--- config.mk ---
export PLATFORM = ihp-sg13g2
export DESIGN_NAME = mem_stage
export DESIGN_NICKNAME = d
export VERILOG_FILES = /design/src/rtl/mips_pkg.sv /design/src/rtl/mem_align.sv /design/src/rtl/mem_stage.sv
export SDC_FILE = /design/constraint.sdc
export NUM_CORES = 1
export LEC_CHECK = 0
export ABC_AREA = 1
export BUFFER_PORTS_ARGS = -buffer_cell sg13g2_buf_2
export CORE_ASPECT_RATIO = 1.2
export CORE_UTILIZATION = 45
export CTS_CLUSTER_SIZE = 7
export DETAILED_ROUTE_END_ITERATION = 16
export HOLD_SLACK_MARGIN = 0.05
export PLACE_DENSITY = 0.84
export SLEW_MARGIN = 20
export SYNTH_ARGS = -nofsm -noshare
export SYNTH_HDL_FRONTEND = slang
export SYNTH_HIERARCHICAL = 1
export SYNTH_SLANG_ARGS = --single-unit
--- constraint.sdc ---
create_clock -name clk -period 3.5 [get_ports clk]
set_input_delay 0.7 -clock clk [delete_from_list [all_inputs] [get_ports clk]]
set_output_delay 0.7 -clock clk [all_outputs]
set_load 0.02 [all_outputs]
--- src/rtl/mips_pkg.sv ---
// Shared definitions for the MEM pipeline stage.
//   mem_state_t  : memory-access FSM states (IDLE / REQ / WAIT)
//   MASK_*       : access-width byte masks carried from execute
//   opcodes      : load/store/atomic primary opcodes (instruction[31:26])
//   LINK_REG     : destination register written by jal
package mips_pkg;

  typedef enum logic [1:0] {
    IDLE = 2'd0,   // no access outstanding
    REQ  = 2'd1,   // request raised, waiting for dmem_gnt
    WAIT = 2'd2    // load granted, waiting for dmem_rvalid
  } mem_state_t;

  localparam logic [3:0] MASK_B = 4'b0001;
  localparam logic [3:0] MASK_H = 4'b0011;
  localparam logic [3:0] MASK_W = 4'b1111;

  // Bit 2 of the opcode (instruction[28]) distinguishes the unsigned loads.
  localparam logic [5:0] LB  = 6'h20;
  localparam logic [5:0] LH  = 6'h21;
  localparam logic [5:0] LW  = 6'h23;
  localparam logic [5:0] LBU = 6'h24;
  localparam logic [5:0] LHU = 6'h25;
  localparam logic [5:0] SB  = 6'h28;
  localparam logic [5:0] SH  = 6'h29;
  localparam logic [5:0] SW  = 6'h2B;
  localparam logic [5:0] LL  = 6'h30;
  localparam logic [5:0] SC  = 6'h38;

  localparam logic [4:0] LINK_REG = 5'd31;

endpackage

--- src/rtl/mem_align.sv ---
// Combinational byte-lane logic for the MEM stage.
//   byte_off    : address bits [1:0] of the access
//   mask        : access width (MASK_B / MASK_H / MASK_W)
//   unsigned_ld : 1 = zero-extend the loaded value, 0 = sign-extend
//   st_data     : register value to be stored (right-aligned)
//   ld_raw      : full 32-bit word returned by memory
//   be          : byte enables for the bus
//   st_lanes    : store data moved onto its byte lanes
//   ld_data     : extracted and extended load result
//   misaligned  : half on an odd address or word on a non-word address
module mem_align
  import mips_pkg::*;
(
  input  logic [1:0]  byte_off,
  input  logic [3:0]  mask,
  input  logic        unsigned_ld,
  input  logic [31:0] st_data,
  input  logic [31:0] ld_raw,
  output logic [3:0]  be,
  output logic [31:0] st_lanes,
  output logic [31:0] ld_data,
  output logic        misaligned
);

  logic [31:0] shifted;
  logic        sign_b;
  logic        sign_h;

  always_comb begin
    be       = mask << byte_off;
    st_lanes = st_data << {byte_off, 3'b000};
    // Bring the addressed byte lane down to bit 0 before width masking.
    shifted  = ld_raw >> {byte_off, 3'b000};
    sign_b   = ~unsigned_ld & shifted[7];
    sign_h   = ~unsigned_ld & shifted[15];
    case (mask)
      MASK_B:  ld_data = {{24{sign_b}}, shifted[7:0]};
      MASK_H:  ld_data = {{16{sign_h}}, shifted[15:0]};
      default: ld_data = shifted;
    endcase
    misaligned = ((mask == MASK_H) && byte_off[0]) ||
                 ((mask == MASK_W) && (byte_off != 2'b00));
  end

endmodule

--- src/rtl/mem_stage.sv ---
// MEM pipeline stage: data-memory access, LL/SC reservation, control-flow
// redirect and the MEM/WB pipeline register.
//
// Ports
//   clk, rst_n                 : clock, asynchronous active-low reset
//   *_in                       : execute-stage results and controls
//   dmem_req/we/addr/be/wdata  : request channel, held stable until dmem_gnt
//   dmem_gnt                   : request accepted
//   dmem_rvalid/rdata          : read response (one per granted load)
//   mem_stall                  : upstream must hold its registers this cycle
//   redirect_valid/target      : flush younger instructions and load new PC
//   align_err                  : misaligned access seen (no bus request made)
//   *_out                      : MEM/WB register contents
//   dbg_state                  : current memory FSM state
//
// Handshake: a request transfers on a cycle where dmem_req && dmem_gnt;
// dmem_req never drops and addr/be/wdata never change while a request is
// waiting for gnt. A granted load completes on the first dmem_rvalid, which
// comes no earlier than the cycle after the grant. dmem_rvalid seen outside
// WAIT is ignored.
module mem_stage
  import mips_pkg::*;
#(
  parameter logic [31:0] LINK_OFFSET = 32'd4
) (
  input  logic        clk,
  input  logic        rst_n,
  input  logic [31:0] pc_in,
  input  logic [31:0] instruction_in,
  input  logic        regDst_in,
  input  logic        regWrite_in,
  input  logic        memRead_in,
  input  logic        memWrite_in,
  input  logic        memToReg_in,
  input  logic        atomic_in,
  input  logic        jal_in,
  input  logic        branch_in,
  input  logic        jump_in,
  input  logic        jr_in,
  input  logic [3:0]  mMask_in,
  input  logic [31:0] aluRes_in,
  input  logic [31:0] rsData_in,
  input  logic [31:0] rtData_in,
  input  logic [31:0] branchTarget_in,
  input  logic [31:0] jumpTarget_in,
  output logic        dmem_req,
  output logic        dmem_we,
  output logic [31:0] dmem_addr,
  output logic [3:0]  dmem_be,
  output logic [31:0] dmem_wdata,
  input  logic        dmem_gnt,
  input  logic        dmem_rvalid,
  input  logic [31:0] dmem_rdata,
  output logic        mem_stall,
  output logic        redirect_valid,
  output logic [31:0] redirect_target,
  output logic        align_err,
  output logic [31:0] pc_out,
  output logic [31:0] instruction_out,
  output logic [31:0] aluRes_out,
  output logic [31:0] memData_out,
  output logic [4:0]  writeReg_out,
  output logic        regWrite_out,
  output logic        memToReg_out,
  output mem_state_t  dbg_state
);

  // ---------------------------------------------------------------------
  // State
  // ---------------------------------------------------------------------
  mem_state_t  state_q, state_d;
  logic        res_valid_q, res_valid_d;
  logic [29:0] res_addr_q, res_addr_d;

  logic [31:0] pc_q, pc_d;
  logic [31:0] instr_q, instr_d;
  logic [31:0] alu_q, alu_d;
  logic [31:0] mdata_q, mdata_d;
  logic [4:0]  wreg_q, wreg_d;
  logic        regwrite_q, regwrite_d;
  logic        memtoreg_q, memtoreg_d;

  // ---------------------------------------------------------------------
  // Operation decode
  // ---------------------------------------------------------------------
  logic        mem_op;
  logic        is_ll;
  logic        is_sc;
  logic        sc_ok;
  logic        misaligned;
  logic        valid_op;
  logic        complete;
  logic        busy;
  logic [29:0] word_addr;
  logic [31:0] ld_data;

  assign mem_op    = memRead_in | memWrite_in;
  assign is_ll     = atomic_in & memRead_in;
  assign is_sc     = atomic_in & memWrite_in;
  assign word_addr = aluRes_in[31:2];
  assign sc_ok     = res_valid_q && (res_addr_q == word_addr);

  // A failing SC never touches memory; it finishes in one cycle with result 0.
  assign valid_op  = mem_op & ~misaligned & ~(is_sc & ~sc_ok);

  mem_align u_align (
    .byte_off    (aluRes_in[1:0]),
    .mask        (mMask_in),
    .unsigned_ld (instruction_in[28]),
    .st_data     (rtData_in),
    .ld_raw      (dmem_rdata),
    .be          (dmem_be),
    .st_lanes    (dmem_wdata),
    .ld_data     (ld_data),
    .misaligned  (misaligned)
  );

  assign dmem_addr = {aluRes_in[31:2], 2'b00};

  // ---------------------------------------------------------------------
  // Memory FSM: next state and request outputs
  // ---------------------------------------------------------------------
  always_comb begin
    state_d  = state_q;
    dmem_req = 1'b0;
    complete = 1'b0;
    case (state_q)
      IDLE: begin
        if (valid_op) begin
          dmem_req = 1'b1;
          if (dmem_gnt) begin
            // Stores finish on the grant; loads still owe a response.
            if (memWrite_in) complete = 1'b1;
            else             state_d  = WAIT;
          end else begin
            state_d = REQ;
          end
        end
      end
      REQ: begin
        dmem_req = 1'b1;
        if (dmem_gnt) begin
          if (memWrite_in) begin
            complete = 1'b1;
            state_d  = IDLE;
          end else begin
            state_d  = WAIT;
          end
        end
      end
      WAIT: begin
        if (dmem_rvalid) begin
          complete = 1'b1;
          state_d  = IDLE;
        end
      end
      default: state_d = IDLE;
    endcase
  end

  assign dmem_we   = dmem_req & memWrite_in;
  // Outside IDLE an access is always outstanding, whatever the inputs show.
  assign busy      = (state_q != IDLE) | valid_op;
  assign mem_stall = busy & ~complete;
  assign align_err = (state_q == IDLE) & mem_op & misaligned;
  assign dbg_state = state_q;

  // ---------------------------------------------------------------------
  // Redirect: held back while a memory op is still in flight
  // ---------------------------------------------------------------------
  always_comb begin
    redirect_valid  = (jr_in | jump_in | branch_in) & ~mem_stall;
    redirect_target = branchTarget_in;
    if (jr_in)        redirect_target = rsData_in;
    else if (jump_in) redirect_target = jumpTarget_in;
  end

  // ---------------------------------------------------------------------
  // LL/SC reservation
  // ---------------------------------------------------------------------
  always_comb begin
    res_valid_d = res_valid_q;
    res_addr_d  = res_addr_q;
    if (!mem_stall) begin
      if (is_sc) begin
        res_valid_d = 1'b0;
      end else if (is_ll && valid_op) begin
        res_valid_d = 1'b1;
        res_addr_d  = word_addr;
      end else if (memWrite_in && valid_op && (res_addr_q == word_addr)) begin
        res_valid_d = 1'b0;
      end
    end
  end

  // ---------------------------------------------------------------------
  // MEM/WB register: stage result when not stalled, bubble while stalled
  // ---------------------------------------------------------------------
  always_comb begin
    pc_d       = '0;
    instr_d    = '0;
    alu_d      = '0;
    mdata_d    = '0;
    wreg_d     = '0;
    regwrite_d = 1'b0;
    memtoreg_d = 1'b0;
    if (!mem_stall) begin
      pc_d       = pc_in;
      instr_d    = instruction_in;
      if (jal_in)     alu_d = pc_in + LINK_OFFSET;
      else if (is_sc) alu_d = {31'd0, sc_ok};
      else            alu_d = aluRes_in;
      // An unstalled valid load is necessarily the rvalid cycle.
      if (memRead_in && valid_op) mdata_d = ld_data;
      if (jal_in)         wreg_d = LINK_REG;
      else if (regDst_in) wreg_d = instruction_in[15:11];
      else                wreg_d = instruction_in[20:16];
      regwrite_d = regWrite_in & ~(mem_op & misaligned);
      memtoreg_d = memToReg_in & ~is_sc & ~(mem_op & misaligned);
    end
  end

  always_ff @(posedge clk or negedge rst_n) begin
    if (!rst_n) begin
      state_q     <= IDLE;
      res_valid_q <= 1'b0;
      res_addr_q  <= '0;
      pc_q        <= '0;
      instr_q     <= '0;
      alu_q       <= '0;
      mdata_q     <= '0;
      wreg_q      <= '0;
      regwrite_q  <= 1'b0;
      memtoreg_q  <= 1'b0;
    end else begin
      state_q     <= state_d;
      res_valid_q <= res_valid_d;
      res_addr_q  <= res_addr_d;
      pc_q        <= pc_d;
      instr_q     <= instr_d;
      alu_q       <= alu_d;
      mdata_q     <= mdata_d;
      wreg_q      <= wreg_d;
      regwrite_q  <= regwrite_d;
      memtoreg_q  <= memtoreg_d;
    end
  end

  assign pc_out          = pc_q;
  assign instruction_out = instr_q;
  assign aluRes_out      = alu_q;
  assign memData_out     = mdata_q;
  assign writeReg_out    = wreg_q;
  assign regWrite_out    = regwrite_q;
  assign memToReg_out    = memtoreg_q;

endmodule
; ---- After elaboration in Yosys (flattened, before gate mapping)
; Index checks and enable logic that the tools add are counted.
[totals]
out_inout_bits = 242
regBits = 168
wordCells = 99
in_bits = 274
[classes]
n_eq_ne = 10
reduce_logical = 15
shifts = 3
bitwise_logic = 28
add_sub_neg = 1
mux = 32
[ops]
columns = operator, count
row1 = $mux W32, 9
row2 = $pmux W32 S2, 1
row3 = $add A32 B3 Y32 const B, 1
row4 = $shl A32 B5 Y32, 1
row5 = $shr A32 B5 Y32, 1
row6 = $eq A30 B30 Y1, 1
row7 = $and A1 B1 Y1, 16
row8 = $mux W5, 3
row9 = $mux W2, 6
row10 = $mux W1, 10
row11 = $not A1 Y1, 8
row12 = $logic_and A1 B1 Y1, 7
row13 = $ne A2 B2 Y1 const B, 3
row14 = $pmux W2 S3, 1
row15 = $eq A4 B1 Y1 const B, 1
row16 = $eq A4 B2 Y1 const B, 1
row17 = $eq A4 B4 Y1 const B, 1
row18 = $or A1 B1 Y1, 4
row19 = $reduce_and A4 Y1, 1
row20 = $reduce_bool A2 Y1, 2
row21 = $shl A4 B2 Y4, 1
row22 = $ne A3 B3 Y1 const B, 1
row23 = $pmux W1 S3, 1
row24 = $reduce_and A3 Y1, 1
row25 = other kinds (7), 7

; ---- Longest topological paths before layout
; Gate-level depths: netlist (run 1).
[logic_depth]
depth_word = 12
depth_mapped = 20
ltp_nobuf = 17

; ---- Hierarchy
; Netlist (run 1), hierarchy kept.
[modules_own_cells]
columns = mod, cells_per_inst, seq_area_each_um2, area_per_inst_um2, instances
row1 = mem_stage, 805, 8230.1, 13972.7, 1
row2 = mem_align, 289, 0.0, 2421.6, 1

; ---- Worst setup path before layout (run 1)
; Ideal clock, no wire load.
[synth_path]
kind = input to output
start = in aluRes_in[9]
end = out redirect_valid
path_stages = 16
arrival_ps = 2414
setup_slack_ps = 386
path_buffers = 3
required_ps = 2800
cell_sequence = xor2_1 > nor4_1 > nand4_1 > nor4_1 > nand4_1 > o21ai_1 > nand2_1 > a21oi_1 > o21ai_1 > nand3_1 > nand2_1 > buf_1 > inv_1 > buf_1 > buf_1 > nor2_1
[synth_via]
elab_chain_cells = 12
elab_cells_between_ends = 13
classes_between = 1 x eq/ne / 2 x mux / 9 x bitwise / 1 x reduce/logical
[synth_rtl]
columns = element, line
row1 = start: declaration, mem_stage.sv:41  ; input logic [31:0] aluRes_in,
row2 = $eq A30 B30 Y1 (*), mem_stage.sv:101  ; assign sc_ok = res_valid_q && (res_addr_q == word_addr);
row3 = $logic_and A1 B1 Y1 (*), mem_stage.sv:101
row4 = $not A1 Y1 (*), mem_stage.sv:104  ; assign valid_op = mem_op & ~misaligned & ~(is_sc & ~sc_ok);
row5 = $and A1 B1 Y1 (*), mem_stage.sv:104
row6 = $not A1 Y1 (*), mem_stage.sv:104
row7 = $and A1 B1 Y1 (*), mem_stage.sv:104
row8 = $mux W1, mem_stage.sv:129  ; if (valid_op) begin
row9 = $pmux W1 S3, mem_stage.sv:127  ; case (state_q)
row10 = $not A1 Y1, mem_stage.sv:164  ; assign mem_stall = busy & ~complete;
row11 = $and A1 B1 Y1 (*), mem_stage.sv:164
row12 = $not A1 Y1 (no source line) (*), --
row13 = $and A1 B1 Y1 (*), mem_stage.sv:172  ; redirect_valid = (jr_in | jump_in | branch_in) & ~mem_stall;
row14 = end: declaration, mem_stage.sv:55  ; output logic redirect_valid,
; Mark *: on every way between the ends. The rest lies on a longest branch, timed or not.

; ---- Worst setup path in the final report (run 1)
; Same ends and word-level chain as after synthesis.

==> metrics.md, run 1 <==
| Metric | Value |
|---|---|
| IO buf count | `513` |
| Final setup vio count | `0` |
| F_max | `309 MHz` |
| Post-synthesis cell count | `1094` |
| Startpoint Class | `input pin` |
| Die span in y | `244 um` |
| GRT Residual Overflow | `0` |
| Synth cell types | `29` |
| Largest cells by area after synthesis | `dfrbpq_1 (50%), nand2_1 (7.4%), a21oi_1 (5.0%)` |
| Die area | `0.0511 mm^2` |
| CP required | `2.80 ns` |
| Share of cells above drive strength 1 | `34.5%` |
| N_diodes | `0` |
| Period minus WS final | `3.24 ns` |
| Hold path cells | `1` |
| Slew @ Worst Pin | `0.356 ns` |
| Endpoint class of the critical path | `output port` |
| Die X | `209 um` |
| CTS sink count | `168` |
| Number of global-route vias before repair | `9604` |
| Resized Gates After CTS | `0` |
| Clk slew on worst S/H paths | `0.03 ns` |
| Tot GR Track Use | `12.6%` |
| Placer Congestion | `0.690` |
| Slowest cell on the critical path | `nor4_1` |
| Nets@finish | `1957` |
| CP arrival | `2.54 ns` |
| Clock skew | `0.0203 ns` |
| Slew Limit Headroom | `85.8%` |
| Drt drc | `0` |
| Worst-Skew Late Latency | `0.38 ns` |
| # Max-Cap Violations | `0` |
| Antenna violations before repair | `0` |
| Worst hold-check path type | `flip-flop to flip-flop` |
| Number of cells on the critical path | `16` |
| Most frequent cells in the layout | `buf_2 (515), dfrbpq_1 (168), nand2_1 (167)` |
| Via count | `9737` |
| Core ar. | `0.0355 mm^2` |
| Most used cell, CP | `buf_2` |
| Via density | `5.76` |
| CP max FO | `8` |
| Root buf cell | `buf_8` |
| Avg Inst Size Synth | `15.0 um^2` |
| Pins over their fanout limit | `1` |
| Initial Util | `46.2%` |
| Cell leakage power | `975 nW` |
| Critical path buffers and inverters | `4` |
| DP Wirelength | `41800 um` |
| CTS buffer count | `49` |
| Peak supply drop | `0.00419 V` |
| Tap Cells | `0` |
| Worst reg-to-reg path cell count | `19` |
| CTS tree | `built` |
| CTS max path bufs | `3` |
| FP Rows | `54` |
| Wire per inst | `29.5 um` |
| Synth top area share | `50.2%` |
| TritonRoute pass-1 iters | `4` |
| Post-synth top area cell | `dfrbpq_1` |
| Post-route setup TNS | `0 ns` |
| Hold_ws | `0.275 ns` |
| Synth Flop Type | `dfrbpq_1` |
| H-tree level count | `5` |
| Number of DRC markers in iteration 0 | `821` |
| Max incr delay on CP | `0.20 ns` |
| PD cells | `310 mW/mm^2` |
| WS Path Type | `input pin to output port` |
| Area Growth Syn to Fin | `38.4%` |
| RSZ-0062 raised after global routing | `false` |
| Failing checks | `fanout limit` |
| CP delay by family, top | `simple AND/OR/NAND/NOR gates` |
| Global-route wire length before repair | `72400 um` |
| Synthesized area | `0.0164 mm^2` |
| Pin count of the biggest net entering global routing | `17` |
| Final Max Slew Viols | `0` |
| CP Cell Sequence | `buf_2 > xor2_1 > nor4_1 > nand4_1 > nor4_1 > nand4_1 > buf_2 > o21ai_1 > nand2_1 > a21oi_1 > o21ai_1 > nand3_1 > nand2_1 > inv_1 > nor2_1 > buf_2` |
| Yosys warnings | `4` |
| Hold Fails Final Rpt | `0` |
| Most common cell after layout, fill and taps aside | `buf_2` |
| Final antenna-violating net count | `0` |
| Sequential fraction of the synthesis area | `50.2%` |
| Tcrit/Tclk final | `92.6%` |
| Status | `complete, but fails checks` |
| Pwr Total | `7.03 mW` |
| Post-synthesis register bit count | `168` |
| IO Pins | `516` |
| Final wirelength | `49900 um` |
## routing by layer
| metal | global-route usage, % | up-vias | wire length (um) |
|---|---|---|---|
| Metal5 | 0 | - | 9 |
| Metal4 | 0.221 | 2 | 2730 |
| Metal3 | 18.4 | 376 | 21100 |
| Metal2 | 33.5 | 4482 | 26000 |
| Metal1 | - | 4877 | - |
## layout make-up
class / instances / area, um^2
clock buffers: 49 / 1500
clock inverters: 8 / 43.5
fillers: 1752 / 12800
inverters: 121 / 664
multi-input cells: 702 / 6660
flip-flops and latches: 168 / 8230
tie cells: 2 / 14.5
repair buffers: 639 / 5570
## worst paths after layout
kind                            slack, ns            from             endpoint
worst min-delay path                 0.28    dbg_state[1]         dbg_state[0]
worst max register to register       0.86  res_addr_q[11]   instruction_out[9]
worst max-delay path                 0.26    aluRes_in[9]       redirect_valid
min in group asynchronous            0.57           rst_n       res_addr_q[29]
worst min register to register       0.28    dbg_state[1]         dbg_state[0]
max in group asynchronous            2.00           rst_n  instruction_out[20]
## synthesized netlist by cell type (12+ instances only)
| master | n |
|---|---|
| nand2_1 | 167 |
| dfrbpq_1 | 168 |
| nand2b_1 | 14 |
| buf_1 | 86 |
| nor2b_1 | 37 |
| a21oi_1 | 91 |
| nand3_1 | 58 |
| inv_1 | 118 |
| nor2_1 | 85 |
| mux2_1 | 25 |
| a22oi_1 | 64 |
| o21ai_1 | 52 |
| xor2_1 | 20 |
| xnor2_1 | 12 |
| and3_1 | 33 |
## report_power, final
group,total [mW],internal (mW),switching (mW)
clock,2.00,1.36,0.633
combinational,1.56,0.621,0.934
sequential,3.48,3.34,0.140
total,7.03,5.32,1.71
## stage by stage
stage	cells	instance area, um^2	worst slack (ns)	utilization, %
6_report	1689	22700	0.260	64.0
5_1_grt	1689	22700	0.0605	64.0
4_1_cts	1687	22700	0.211	63.9
3_5_place_dp	1630	21100	0.102	59.6
3_3_place_gp	1630	21100	0.255	59.6
2_1_floorplan	1095	16400	0.386	-
## repair_timing
item / in CTS / in global routing
setup buffers: 0 / 2
endpoints found under the hold margin: 0 / 0
setup endpoints to repair: 0 / 2
hold buffers: 0 / 0
## flip-flops by register name, summed over array words and instances, names as in the netlist
register / flops
aluRes_out: 32
instruction_out: 32
memData_out: 32
pc_out: 32
res_addr_q: 30
writeReg_out: 5
dbg_state: 2
memToReg_out: 1
regWrite_out: 1
res_valid_q: 1
## cells by family (layout without fill, tap and decap cells)
logic type             Yosys count  count (layout)  share of synthesized area [%]
flip-flops                     168             168                           50.2
multiplexers                    25              25                           2.77
buffers and inverters          223             817                           9.12
other                            1               2                         0.0443
XOR/XNOR                        32              32                           2.83
AO/OA/AOI/OAI                  215             215                           12.8
AND/OR/NAND/NOR                430             430                           22.2
Note: power is estimated with default switching activity, not from simulation.
==> run 2: changes to the inputs <==
--- a/config.mk
+++ b/config.mk
@@ -7,7 +7,6 @@
 export LEC_CHECK = 0
 export ABC_AREA = 1
 export BUFFER_PORTS_ARGS = -buffer_cell sg13g2_buf_2
-export CORE_ASPECT_RATIO = 1.2
 export CORE_UTILIZATION = 45
 export CTS_CLUSTER_SIZE = 7
 export DETAILED_ROUTE_END_ITERATION = 16
==> metrics.md, run 2 (synthesis results as in run 1) <==
| Metric | Value |
|---|---|
| Tap Cells | `0 (unchanged)` |
| Slowest cell on the critical path | `nand4_1` |
| CP max FO | `8 (unchanged)` |
| Cell area after layout | `0.0227 mm^2 (about the same)` |
| Most frequent cells in the layout | `buf_2 (513), dfrbpq_1 (168), nand2_1 (167)` |
| Clock skew | `0.00971 ns (-0.0106 ns)` |
| WS Path Type | `input pin to output port` |
| Tcrit/Tclk final | `93.9% (+1.4 points)` |
| R2R setup slack | `0.74 ns (-0.12 ns)` |
| Hold Fails Final Rpt | `0 (unchanged)` |
| Reg-to-Reg End | `instruction_out[18]` |
| Pwr Total | `7.03 mW (about the same)` |
| RSZ-0062 raised after global routing | `false` |
| Peak supply drop | `0.0109 V (+160%)` |
| Pins over their fanout limit | `1 (unchanged)` |
| Area after DPL | `0.0211 mm^2 (about the same)` |
| Pre-CTS setup slack | `-0.0323 ns (-0.135 ns)` |
| FILL cells | `1863 (+6.3%)` |
| CTS buffer count | `49 (unchanged)` |
| Drt drc | `0 (unchanged)` |
| Number of cells on the critical path | `16 (unchanged)` |
| Final antenna-violating net count | `0 (unchanged)` |
| Metal4 WL | `2190 um (-20%)` |
| IO Pins | `516 (unchanged)` |
| PD cells | `310 mW/mm^2 (about the same)` |
| Share of cells above drive strength 1 | `34.5% (about the same)` |
| CP delay by family, top | `simple AND/OR/NAND/NOR gates` |
| Final setup vio count | `0 (unchanged)` |
| Worst hold-check path type | `flip-flop to flip-flop` |
| Die X | `226 um (+7.9%)` |
| DP Wirelength | `41900 um (+0.10%)` |
| Startpoint Class | `input pin` |
| Core ar. | `0.0360 mm^2 (+1.5%)` |
| Die area | `0.0510 mm^2 (-0.11%)` |
| Post-cts hold buffer count | `0 (unchanged)` |
| Placer Congestion | `0.640 (-7.3%)` |
| Period minus WS final | `3.29 ns (+0.0479 ns)` |
| Cell leakage power | `998 nW (+2.4%)` |
| Slew Limit Headroom | `81.3% (-4.5 points)` |
| Initial Util | `45.5% (-0.70 points)` |
| IO buf count | `513 (unchanged)` |
| Wire length on Metal3 | `21800 um (+3.0%)` |
| Max incr delay on CP | `0.22 ns (+0.02 ns)` |
| End point of the critical path | `redirect_valid` |
| GRT Residual Overflow | `0 (unchanged)` |
| # Max-Cap Violations | `0 (unchanged)` |
| Non-Filler Instances | `1690 (+0.059%)` |
| Worst-Skew Late Latency | `0.37 ns (about the same)` |
| Die span in y | `226 um (-7.5%)` |
| Post-route setup TNS | `0 ns (unchanged)` |
| Failing checks | `fanout limit` |
| Detailed-routing wirelength on Metal2 | `26000 um (about the same)` |
| TritonRoute pass-1 iters | `5 (+1)` |
| CTS tree | `built` |
| Wire per inst | `29.6 um (+0.13%)` |
| Pin count of the biggest net entering global routing | `17 (unchanged)` |
| Antenna violations before repair | `0 (unchanged)` |
| Critical path buffers and inverters | `3 (-1)` |
| CTS sink count | `168 (unchanged)` |
| Most common cell after layout, fill and taps aside | `buf_2` |
| Hold_ws | `0.275 ns (-0.000184 ns)` |
| Most used cell, CP | `o21ai_1` |
| Final Max Slew Viols | `0 (unchanged)` |
| CP Cell Sequence | `buf_2 > xnor2_1 > nand3_1 > nor4_1 > o21ai_1 > nor4_1 > nand4_1 > o21ai_1 > nand2_1 > a21oi_1 > o21ai_1 > nand3_1 > nand2_1 > inv_2 > nor2_1 > buf_2` |
| Final wirelength | `49900 um (+0.19%)` |
| Critical Path Source | `aluRes_in[13]` |
| Final worst slack | `0.212 ns (-0.0479 ns)` |
| Endpoint class of the critical path | `output port` |
| N_diodes | `0 (unchanged)` |
| Worst reg-to-reg path cell count | `18 (-1)` |
| CP required | `2.80 ns (about the same)` |
| Number of DRC markers in iteration 0 | `644 (-22%)` |
| Slew @ Worst Pin | `0.469 ns (+0.113 ns)` |
| Clk slew on worst S/H paths | `0.03 ns (about the same)` |
| CP arrival | `2.59 ns (+0.05 ns)` |
| Area Growth Syn to Fin | `38.5% (about the same)` |
| Post-placement cell count | `1632 (+0.12%)` |
| F_max | `304 MHz (-1.5%)` |
| Global-route wire length before repair | `72200 um (-0.37%)` |
| Via density | `5.77 (+0.16%)` |
| H-tree level count | `5 (unchanged)` |
| Tot GR Track Use | `12.4% (-0.12 points)` |
| FF-to-FF Start | `res_addr_q[11]` |
| FP Rows | `50 (-7.4%)` |
| Status | `complete, but fails checks` |
| Root buf cell | `buf_8` |
| CTS max path bufs | `3 (unchanged)` |
| Number of global-route vias before repair | `9570 (-0.35%)` |
| Nets@finish | `1958 (+0.051%)` |
| Layout Utilization | `63.0% (-0.94 points)` |
| Via count | `9758 (+0.22%)` |
-- run 2: cell count changes in the layout (fill, tap and decap cells not counted), sizes merged --
cell  delta
buf      +1
-- run 2: timing repair --
action	CTS	global route
resized for setup	0	1
hold endpoints to repair	0	0
setup endpoints to repair	0	3
setup buffers	0	1
-- run 2: area by class of cell --
cell class,instances,area (um^2),area share [%]
Sequential cell,168,8230,36.2
Multi-Input combinational cell,702,6660,29.4
Timing Repair Buffer,640,5580,24.6
Clock buffer,49,1500,6.62
Inverter,121,666,2.93
Clock inverter,8,43.5,0.192
Tie cell,2,14.5,0.0639
-- run 2: power by group --
part / internal (mW) / total (mW) / switching (mW)
registers: 3.34 / 3.48 / 0.141
logic: 0.622 / 1.57 / 0.948
clock network: 1.36 / 1.98 / 0.622
total: 5.32 / 7.03 / 1.71
-- run 2: worst min path at each step --
stage / depth (start not counted) / end / slack (ns) / startpoint
finish: 1 / dbg_state[0] / 0.28 / dbg_state[1]
global route: 1 / dbg_state[0] / 0.29 / dbg_state[1]
CTS: 1 / dbg_state[0] / 0.27 / dbg_state[1]
detailed placement: 1 / dbg_state[0] / 0.26 / dbg_state[1]
global placement: 1 / dbg_state[0] / 0.26 / dbg_state[1]
floorplan: 2 / res_addr_q[21] / 0.29 / res_addr_q[21]
-- run 2: metal layers --
layer   part of all wire [%]  track usage [%]  vias to the layer above
Metal2                    52             31.7                     4532
Metal4                   4.4            0.189                        2
Metal1                     -                -                     4884
Metal3                    44             19.2                      340
Metal5                0.0080                0                        -
==> run 3: changes to the inputs <==
--- a/config.mk
+++ b/config.mk
@@ -12,6 +12,7 @@
 export DETAILED_ROUTE_END_ITERATION = 16
 export HOLD_SLACK_MARGIN = 0.05
 export PLACE_DENSITY = 0.84
+export REMOVE_ABC_BUFFERS = 1
 export SLEW_MARGIN = 20
 export SYNTH_ARGS = -nofsm -noshare
 export SYNTH_HDL_FRONTEND = slang
==> metrics.md, run 3 (synthesis results as in run 1) <==
| Metric | Value |
|---|---|
| Slew @ Worst Pin | `0.359 ns (-0.110 ns)` |
| Worst hold-check path type | `flip-flop to flip-flop` |
| Most used cell, CP | `o21ai_1` |
| CP required | `2.80 ns (about the same)` |
| Pins over their fanout limit | `1 (unchanged)` |
| Wire per inst | `29.9 um (+1.1%)` |
| Hold Fails Final Rpt | `0 (unchanged)` |
| Hold Path Origin | `dbg_state[1]` |
| R2R setup slack | `0.80 ns (+0.06 ns)` |
| Die X | `226 um (unchanged)` |
| Final setup vio count | `0 (unchanged)` |
| Initial Util | `45.5% (unchanged)` |
| Hold Crit Endpoint | `dbg_state[0]` |
| Worst-Skew Late Latency | `0.37 ns (about the same)` |
| Nets@finish | `1958 (unchanged)` |
| Post-placement cell count | `1633 (+0.061%)` |
| Share of cells above drive strength 1 | `34.4% (-0.12 points)` |
| F_max | `306 MHz (+0.52%)` |
| Post-route setup TNS | `0 ns (unchanged)` |
| Clock skew | `0.00830 ns (-0.00141 ns)` |
| Startpoint Class | `input pin` |
| Hold path cells | `1 (unchanged)` |
| Hold_ws | `0.287 ns (+0.0119 ns)` |
| Final wirelength | `50500 um (+1.1%)` |
| Tot GR Track Use | `12.6% (+0.17 points)` |
| N_diodes | `0 (unchanged)` |
| CTS tree | `built` |
| # Max-Cap Violations | `0 (unchanged)` |
| Failing checks | `fanout limit` |
| RSZ-0062 raised after global routing | `false` |
| Slowest cell on the critical path | `nand4_1` |
| Final Max Slew Viols | `0 (unchanged)` |
| Area Growth Syn to Fin | `38.4% (about the same)` |
| IO Pins | `516 (unchanged)` |
| Via count | `9852 (+0.96%)` |
| Number of DRC markers in iteration 0 | `699 (+8.5%)` |
| Post-CTS setup buffers | `0 (unchanged)` |
| Pwr Total | `7.06 mW (+0.36%)` |
| Die area | `0.0510 mm^2 (unchanged)` |
| Root buf cell | `buf_8` |
| CP delay by family, top | `simple AND/OR/NAND/NOR gates` |
| Peak supply drop | `0.00550 V (-49%)` |
| Non-Filler Instances | `1690 (unchanged)` |
| Pre-CTS setup slack | `0.234 ns (+0.267 ns)` |
| Endpoint class of the critical path | `output port` |
| Max incr delay on CP | `0.23 ns (about the same)` |
| Drt drc | `0 (unchanged)` |
| Core ar. | `0.0360 mm^2 (unchanged)` |
| H-tree level count | `5 (unchanged)` |
| CP max FO | `5 (-3)` |
| Pin count of the biggest net entering global routing | `17 (unchanged)` |
| Most common cell after layout, fill and taps aside | `buf_2` |
| TritonRoute pass-1 iters | `5 (unchanged)` |
| Reg-to-Reg End | `aluRes_out[23]` |
| FF-to-FF Start | `res_addr_q[29]` |
| Clk slew on worst S/H paths | `0.03 ns (about the same)` |
| Status | `complete, but fails checks` |
| Worst reg-to-reg path cell count | `18 (unchanged)` |
| Final antenna-violating net count | `0 (unchanged)` |
| IO buf count | `513 (unchanged)` |
| Placer Congestion | `0.640 (+0.14%)` |
| CP Cell Sequence | `buf_2 > xnor2_1 > nand3_1 > nor4_1 > o21ai_1 > nor4_1 > nand4_1 > o21ai_1 > nand2_1 > a21oi_1 > o21ai_1 > nand3_1 > nand2_1 > inv_1 > nor2_1 > buf_2` |
| Most frequent cells in the layout | `buf_2 (513), dfrbpq_1 (168), nand2_1 (167)` |
| Critical path buffers and inverters | `3 (unchanged)` |
| Global-route wire length before repair | `73300 um (+1.6%)` |
| Resized Gates After CTS | `0 (unchanged)` |
| PD cells | `311 mW/mm^2 (+0.41%)` |
| Via density | `5.83 (+0.96%)` |
| Cell leakage power | `1010 nW (+0.97%)` |
| Tcrit/Tclk final | `93.5% (-0.49 points)` |
| Final worst slack | `0.229 ns (+0.0170 ns)` |
| Cell area after layout | `0.0227 mm^2 (about the same)` |
| WS Path Type | `input pin to output port` |
| CTS sink count | `168 (unchanged)` |
| Die span in y | `226 um (unchanged)` |
| Post-cts hold buffer count | `0 (unchanged)` |
| GRT Residual Overflow | `0 (unchanged)` |
| Slew Limit Headroom | `85.7% (+4.4 points)` |
| FP Rows | `50 (unchanged)` |
| CTS buffer count | `49 (unchanged)` |
| Tap Cells | `0 (unchanged)` |
| Number of global-route vias before repair | `9611 (+0.43%)` |
| Layout Utilization | `63.0% (about the same)` |
| Period minus WS final | `3.27 ns (-0.0170 ns)` |
| CTS max path bufs | `3 (unchanged)` |
| DP Wirelength | `41400 um (-1.0%)` |
| Antenna violations before repair | `0 (unchanged)` |
| CP arrival | `2.57 ns (-0.02 ns)` |
| Area after DPL | `0.0211 mm^2 (about the same)` |
[run 3: cell types whose count changed in the layout (fill, tap and decap cells not counted)]
| cell | change |
|---|---|
| buf_1 | +1 |
| buf_4 | -1 |
| inv_1 | +1 |
| inv_2 | -1 |
[run 3: metal layers]
layer,wire length (um),GRT usage [%],vias up
Metal1,-,-,4883
Metal2,26200,32.3,4551
Metal3,21800,19.2,416
Metal4,2460,0.317,2
Metal5,20,0,-
[run 3: worst max-delay path by stage]
stage          slack, ns          start  cells past startpoint              to
2_1_floorplan      -1.28   aluRes_in[9]                     14   res_addr_q[0]
3_3_place_gp        0.34   aluRes_in[9]                     15  redirect_valid
3_5_place_dp        0.23   aluRes_in[9]                     18  aluRes_out[23]
4_1_cts             0.27   aluRes_in[9]                     15  redirect_valid
5_1_grt             0.03   aluRes_in[9]                     15  redirect_valid
6_report            0.23  aluRes_in[25]                     16  redirect_valid
[run 3: layout make-up]
type / instances / area (um^2)
clock buffers: 49 / 1500
clock inverters: 8 / 43.5
fillers: 1816 / 13300
inverters: 121 / 664
multi-input cells: 702 / 6660
flip-flops and latches: 168 / 8230
tie cells: 2 / 14.5
repair buffers: 640 / 5580
[run 3: where the power goes]
part | switching (mW) | total [mW] | internal [mW]
combinational | 0.947 | 1.57 | 0.621
sequential | 0.148 | 3.49 | 3.34
clock | 0.641 | 2.00 | 1.36
